$ cat src/rtl/pipe_recovery_ctrl.sv
// Pipeline recovery controller: sequences PC redirect, IF/ID and ID/EX flushes
// across fetch back-pressure, and keeps saturating branch/mispredict counters.
module pipe_recovery_ctrl #(
  parameter int CNT_W = 16
) (
  input  logic             i_clk,
  input  logic             i_rst,
  input  logic             i_mispre,
  input  logic [1:0]       i_pc_src,
  input  logic             i_branch_E,
  input  logic             i_load_use,
  input  logic             i_imem_ready,
  output logic             o_pc_we,
  output logic             o_stall_D,
  output logic             o_flush_D,
  output logic             o_flush_E,
  output logic [1:0]       o_pc_src,
  output logic [1:0]       o_state,
  output logic [CNT_W-1:0] o_branch_cnt,
  output logic [CNT_W-1:0] o_mispre_cnt
);

  localparam logic [1:0] ST_RUN        = 2'd0;
  localparam logic [1:0] ST_WAIT_FETCH = 2'd1;
  localparam logic [1:0] ST_MASK       = 2'd2;
  localparam logic [1:0] SRC_PC4       = 2'd1;
  localparam logic [CNT_W-1:0] CNT_MAX = {CNT_W{1'b1}};
  localparam logic [CNT_W-1:0] CNT_ONE = {{(CNT_W-1){1'b0}}, 1'b1};

  logic [1:0]       state_q, state_d;
  logic [1:0]       src_q, src_d;
  logic [CNT_W-1:0] branch_cnt_q, branch_cnt_d;
  logic [CNT_W-1:0] mispre_cnt_q, mispre_cnt_d;
  logic             pc_we_s, stall_d_s, flush_d_s, flush_e_s;
  logic [1:0]       pc_src_s;
  logic             in_run_s;

  function automatic logic [CNT_W-1:0] sat_inc(input logic [CNT_W-1:0] v, input logic en);
    logic [CNT_W-1:0] r;
    if (en && (v != CNT_MAX)) begin
      r = v + CNT_ONE;
    end else begin
      r = v;
    end
    return r;
  endfunction

  assign in_run_s = (state_q == ST_RUN);

  // Next-state and combinational pipeline-control decode
  always_comb begin
    state_d   = state_q;
    src_d     = src_q;
    pc_we_s   = 1'b0;
    stall_d_s = 1'b0;
    flush_d_s = 1'b0;
    flush_e_s = 1'b0;
    pc_src_s  = i_pc_src;
    if (i_rst) begin
      pc_src_s = SRC_PC4;
    end else begin
      case (state_q)
        ST_RUN: begin
          if (i_mispre) begin
            // Redirect wins over load-use; the chosen source is kept for retries.
            flush_d_s = 1'b1;
            flush_e_s = 1'b1;
            pc_we_s   = i_imem_ready;
            src_d     = i_pc_src;
            state_d   = i_imem_ready ? ST_MASK : ST_WAIT_FETCH;
          end else begin
            pc_we_s   = i_imem_ready & ~i_load_use;
            stall_d_s = i_load_use;
            flush_e_s = i_load_use;
          end
        end
        ST_WAIT_FETCH: begin
          pc_src_s  = src_q;
          flush_d_s = 1'b1;
          flush_e_s = 1'b1;
          pc_we_s   = i_imem_ready;
          state_d   = i_imem_ready ? ST_MASK : ST_WAIT_FETCH;
        end
        ST_MASK: begin
          // E holds a bubble here, so mispredict and branch resolution are ignored.
          pc_we_s   = i_imem_ready & ~i_load_use;
          stall_d_s = i_load_use;
          flush_e_s = i_load_use;
          state_d   = ST_RUN;
        end
        default: begin
          state_d = ST_RUN;
        end
      endcase
    end
  end

  // Saturating performance counters, only live while in RUN
  always_comb begin
    branch_cnt_d = sat_inc(branch_cnt_q, in_run_s & i_branch_E);
    mispre_cnt_d = sat_inc(mispre_cnt_q, in_run_s & i_branch_E & i_mispre);
  end

  // State, latched redirect source and counter registers
  always_ff @(posedge i_clk) begin
    if (i_rst) begin
      state_q      <= ST_RUN;
      src_q        <= SRC_PC4;
      branch_cnt_q <= {CNT_W{1'b0}};
      mispre_cnt_q <= {CNT_W{1'b0}};
    end else begin
      state_q      <= state_d;
      src_q        <= src_d;
      branch_cnt_q <= branch_cnt_d;
      mispre_cnt_q <= mispre_cnt_d;
    end
  end

  assign o_pc_we      = pc_we_s;
  assign o_stall_D    = stall_d_s;
  assign o_flush_D    = flush_d_s;
  assign o_flush_E    = flush_e_s;
  assign o_pc_src     = pc_src_s;
  assign o_state      = state_q;
  assign o_branch_cnt = branch_cnt_q;
  assign o_mispre_cnt = mispre_cnt_q;

endmodule

$ cat config.mk
export PLATFORM = asap7
export DESIGN_NAME = pipe_recovery_ctrl
export DESIGN_NICKNAME = d
export VERILOG_FILES = /design/src/rtl/pipe_recovery_ctrl.sv
export SDC_FILE = /design/constraint.sdc
export NUM_CORES = 1
export LEC_CHECK = 0
export ABC_AREA = 1
export BUFFER_PORTS_ARGS = -buffer_cell BUFx2_ASAP7_75t_R
export CORE_ASPECT_RATIO = 0.8
export CORE_UTILIZATION = 45
export CORNER = BC
export DETAILED_ROUTE_END_ITERATION = 8
export PLACE_DENSITY = 0.77
export SLEW_MARGIN = 0
export SYNTH_ARGS = -nofsm -noshare
export SYNTH_HDL_FRONTEND = slang
export SYNTH_SLANG_ARGS = --single-unit
$ cat constraint.sdc
# times in ps, capacitances in fF
create_clock -name i_clk -period 560 [get_ports i_clk]
set_input_delay 28 -clock i_clk [delete_from_list [all_inputs] [get_ports i_clk]]
set_output_delay 28 -clock i_clk [all_outputs]
set_load 2 [all_outputs]
# Word level (Yosys, flattened, before mapping)
# Cells that the tools add are included.
[word_totals]
reg_bits = 36
latchBits = 0
ram_bits = 0
rom_bits = 0
inputBits = 8
out_inout_bits = 40
word_cells = 36
mem_count = 0
[classes]
n_addsub = 2
mul = 0
div_mod_pow = 0
order_cmp = 0
n_eq_ne = 5
shift = 0
muxes = 17
n_bitwise = 4
reduce_logical = 4
[ops]
columns = ["op", "n"]
rows = [
  ["16-bit by 1-bit adder with 16-bit output (second input constant)", 2],
  ["16-bit != test (second input constant)", 2],
  ["1-bit 2-to-1 mux", 8],
  ["2-bit 2-to-1 mux", 4],
  ["1-bit one-hot mux with 3 select lines", 2],
  ["1-bit one-hot mux with 2 select lines", 2],
  ["2-bit one-hot mux with 2 select lines", 1],
  ["1-bit bitwise AND", 3],
  ["2-bit by 1-bit equality test with 1-bit output (second input constant)", 1],
  ["2-bit equality test (second input constant)", 1],
  ["1-bit logical AND", 2],
  ["2-bit logical NOT", 1],
  ["2-bit != test (second input constant)", 1],
  ["2-bit AND reduction", 1],
  ["1-bit inverter", 1],
]

# Logic depth before layout (Yosys ltp)
[depth]
depth_word = 5
mapped_depth = 8
depth_no_buf = 8

# Least setup slack after synthesis
# Ideal clock, no wire load.
[synth_path]
kind = "register to register"
startpoint = "register mispre_cnt_q[0], in the netlist o_mispre_cnt[0]"
endpoint = "register mispre_cnt_q[10], in the netlist o_mispre_cnt[10]"
setup_ps = 13.9
arrival_time_ps = 182.3
required_ps = 546.1
path_slack_ps = 363.8
stages_incl_launch_ff = 8
n_path_buf = 1
synth_period_minus_slack_ps = 196.2
path_cell_list = "DFFHQNx1 NOR2x2 NAND2x2 NOR2x1 AOI21x1 BUFx3 OAI21x1 AOI21x1"
[synth_between]
elab_chain_len = 2
elab_cells_between_ends = 3
cone_classes = "add/sub (1); eq/ne (1); reduce/logical (1)"
[synth_rtl]
columns = ["element", "line_no", "text"]
rows = [
  ["start: declaration", "33", "logic [CNT_W-1:0] mispre_cnt_q, mispre_cnt_d;"],
  ["start signal: assignment", "110", "mispre_cnt_q <= {CNT_W{1'b0}};"],
  ["start signal: assignment", "115", "mispre_cnt_q <= mispre_cnt_d;"],
  ["parallel branches: the longest is 2 deep, another holds 16-bit by 1-bit adder with 16-bit output", "--", ""],
]
# Parallel ways; which one is timed is not known.
# A chain may end at the register's enable or synchronous reset.

# Worst setup path in the final report
[layout_path]
startpoint = "input i_rst"
endpoint = "output o_flush_E"
[layout_between]
elab_chain_len = 1
[layout_rtl]
columns = ["element", "line_no", "text"]
rows = [
  ["start: declaration", "7", "input logic i_rst,"],
  ["1-bit 2-to-1 mux", "59", "if (i_rst) begin"],
  ["end: declaration", "16", "output logic o_flush_E,"],
]
# Every way passes these cells.

==> results.rst <==
.. list-table::
   :header-rows: 1

   * - Metric
     - Value
   * - Detailed Routing Iterations Pass 1
     - 4
   * - Routed WL per cell
     - 1.55 microns
   * - Hold-fix buffers at CTS
     - 1
   * - Number of instances resized during post-cts repair
     - 0
   * - Netlist area before placement
     - around 38 sq um
   * - Sum of overflow across all layers after global routing
     - 0
   * - Input/output buffers
     - 47
   * - Type of element capturing the critical path
     - output pin
   * - Via Count
     - roughly 2600
   * - Final #Nets
     - 388
   * - DRC violation total after the first TritonRoute iteration
     - 35
   * - Clock latency at the later pin of the worst-skew pair
     - ~40 ps
   * - Worst endpoint data arrival time
     - approximately 240 ps
   * - Library cell with the highest instance count after synthesis
     - NOR2x1_ASAP7_75t_R
   * - Overall routing resource usage
     - under 10%
   * - Leading cell types by total area after synthesis
     - DFFHQNx1_ASAP7_75t_R 28%, NOR2x1_ASAP7_75t_R 14%, NAND2x1_ASAP7_75t_R 14%, AOI21x1_ASAP7_75t_R 9.9%, OAI21x1_ASAP7_75t_R 6.8%
   * - Routed wire length
     - about 680 microns
   * - Primary FF master, synth
     - DFFHQNx1_ASAP7_75t_R
   * - Warning count from the yosys run
     - 1
   * - Library cell used as clock root buffer
     - BUFx2_ASAP7_75t_R
   * - Total negative setup slack
     - 0 ps
   * - Class of the worst hold path
     - primary input to flop
   * - Growth of design area from synthesis to finish
     - 15.1%
   * - Layout Skew
     - ~4 ps
   * - Final critical-path required period
     - between 200 and 300 ps
   * - Fmax
     - around 3700 MHz
   * - Area share of the leading cell type in the synthesized netlist
     - between 20 and 30%
   * - Largest fanout of any net on the critical path
     - 26
   * - Average size of a mapped cell
     - 0.113 sq um
   * - Headroom to the max-slew limit
     - 34.6%
   * - Final setup violation count
     - 0
   * - Area after DPL
     - about 42 sq um
   * - Cell type contributing the most total cell area after synthesis
     - DFFHQNx1_ASAP7_75t_R
   * - Run status
     - finished, final reports clean
   * - Count of state elements after synthesis
     - 36
   * - Starting density of the core
     - 47.2%
   * - Top-level I/O count
     - 48
   * - Vias in the first global route
     - 2499
   * - Pleak
     - around 25 nW
   * - Unrepaired setup endpoints after global routing
     - false
   * - Share of final-layout standard cells stronger than drive strength 1
     - about a quarter
   * - Worst IR Drop VDD
     - about 2.6 mV
   * - Die X-Extent
     - roughly 12 microns
   * - Final Max Tran Viols
     - 0
   * - Global placement routability congestion
     - roughly 0.58
   * - DRC violations left
     - 0
   * - CTS H-tree lvls
     - 2
   * - Core Box Area
     - roughly 80 sq um
   * - Final hold viol count
     - 0
   * - Post-Syn Nets
     - between 300 and 400
   * - HPWL after detailed placement
     - around 530 microns
   * - Most frequent cells after synthesis
     - 61 x NOR2x1_ASAP7_75t_R, 58 x NAND2x1_ASAP7_75t_R, 54 x INVx1_ASAP7_75t_R
   * - Detail Route Antenna Nets
     - 0
   * - Buffer count from post-CTS setup fixing
     - 0
   * - Number of placement rows
     - 29
   * - Setup Crit Path Kind
     - primary input to output pin
   * - Antenna diode instance count
     - 0
   * - Global-route wire length before repair
     - approximately 1100 microns
   * - CP Data Required Time
     - 532 ps
   * - Fraction of the yosys area taken by sequential cells
     - 28.0%
   * - Largest net degree at the start of global routing
     - 27
   * - Clock sink count
     - 36
   * - Clk buf depth
     - 2
   * - Pwr/cell area
     - about 5200 nW/um^2
   * - Startpoint type of the worst setup path
     - primary input
   * - Max-cap violations
     - 0
   * - Number of buffers created by CTS
     - 5
   * - Vias per cell
     - between 6 and 7
   * - Netlist cell types
     - 24
   * - TritonCTS clock tree
     - done
   * - Clock-pin slew reported for the worst setup and hold paths after clock tree synthesis
     - roughly 27 ps
   * - Total power draw
     - ~0.23 mW
   * - Die footprint
     - roughly 120 sq um
   * - Y dimension of the die
     - ~10 microns
   * - Period utilization
     - 48.1%
   * - Cell area after layout
     - 43.2 sq um
   * - Post-synth ARST share
     - 0%
   * - Gate Count Post-Synth
     - around 330
   * - Fill cell instance count of the final layout
     - approximately 450
   * - Tightest Pin Transition
     - 209 ps
-- layer usage --
metal  GRT usage (%)  wire [microns]  up-vias
M7                 0               0        -
M6                 0               0        0
M5              2.70              33        2
M4              2.28              56       36
M3              12.7             298      120
M2              16.0             293     1362
M1                 -               -     1122
-- stage by stage --
| step | setup WS (ps) | hold WS, ps | instances | utilization, % |
|---|---|---|---|---|
| floorplan | 364 | 28.6 | 333 | - |
| finish | 290 | 2.13 | 439 | 54.3 |
| global placement | 291 | 40.3 | 429 | 52.6 |
| detailed placement | 289 | 40.8 | 430 | 52.8 |
| CTS | 288 | 1.67 | 439 | 54.3 |
| global route | 282 | 0.00553 | 439 | 54.3 |
-- sequential cells by signal, summed over array words and instances, names as in the netlist --
| name | flops |
|---|---|
| o_mispre_cnt | 16 |
| o_branch_cnt | 16 |
| o_state | 2 |
| src_q | 2 |
-- final timing paths --
| path | from | end | slack, ps | depth (start not counted) |
|---|---|---|---|---|
| worst min register to register | o_branch_cnt[2] | o_branch_cnt[2] | 42 | 1 |
| worst max-delay path | i_rst | o_flush_E | 290 | 5 |
| worst max register to register | o_mispre_cnt[0] | o_mispre_cnt[10] | 330 | 6 |
| worst min-delay path | i_pc_src[1] | src_q[1] | 2 | 2 |
-- final cells by class --
class                   instances  area [sq um]  area share, %
flip-flops and latches         36          10.5           24.3
inverters                      55          2.42           5.61
multi-input cells             233          23.8           55.2
clock inverters                 1        0.0729          0.169
clock buffers                   7          1.04           2.40
well taps                      58          1.69           3.92
repair buffers                 49          3.65           8.44
-- worst max-delay path, cell delays in order --
cell                delay, ps
BUFx2_ASAP7_75t_R          37
INVx1_ASAP7_75t_R         107
AND3x1_ASAP7_75t_R         38
AO21x1_ASAP7_75t_R         12
BUFx2_ASAP7_75t_R          16
-- cell families after synthesis --
family / count (synthesis) / synth area share, %
compound gates: 71 / 21.3
buf+inv: 64 / 8.55
xor+xnor: 12 / 5.13
simple gates: 150 / 37.1
flops: 36 / 28.0
-- power breakdown --
group	internal, mW	switching [mW]	total, mW
logic	0.0148	0.0211	0.0359
clock network	0.0489	0.0371	0.0861
registers	0.100	0.00363	0.104
-- cell usage in the layout, fill, tap and decap left out, drive strengths merged --
cell type,n
OR3,1
OA21,7
NAND2,60
INV,56
OR4,1
XOR2,12
AOI211,1
NOR3,2
AND3,7
AO21,9
OR2,1
AND2,7
NOR2,64
OAI21,22
AND4,3
BUF,56
NAND3,4
DFFHQN,36
AOI21,32
(Power assumes the default switching activity.)
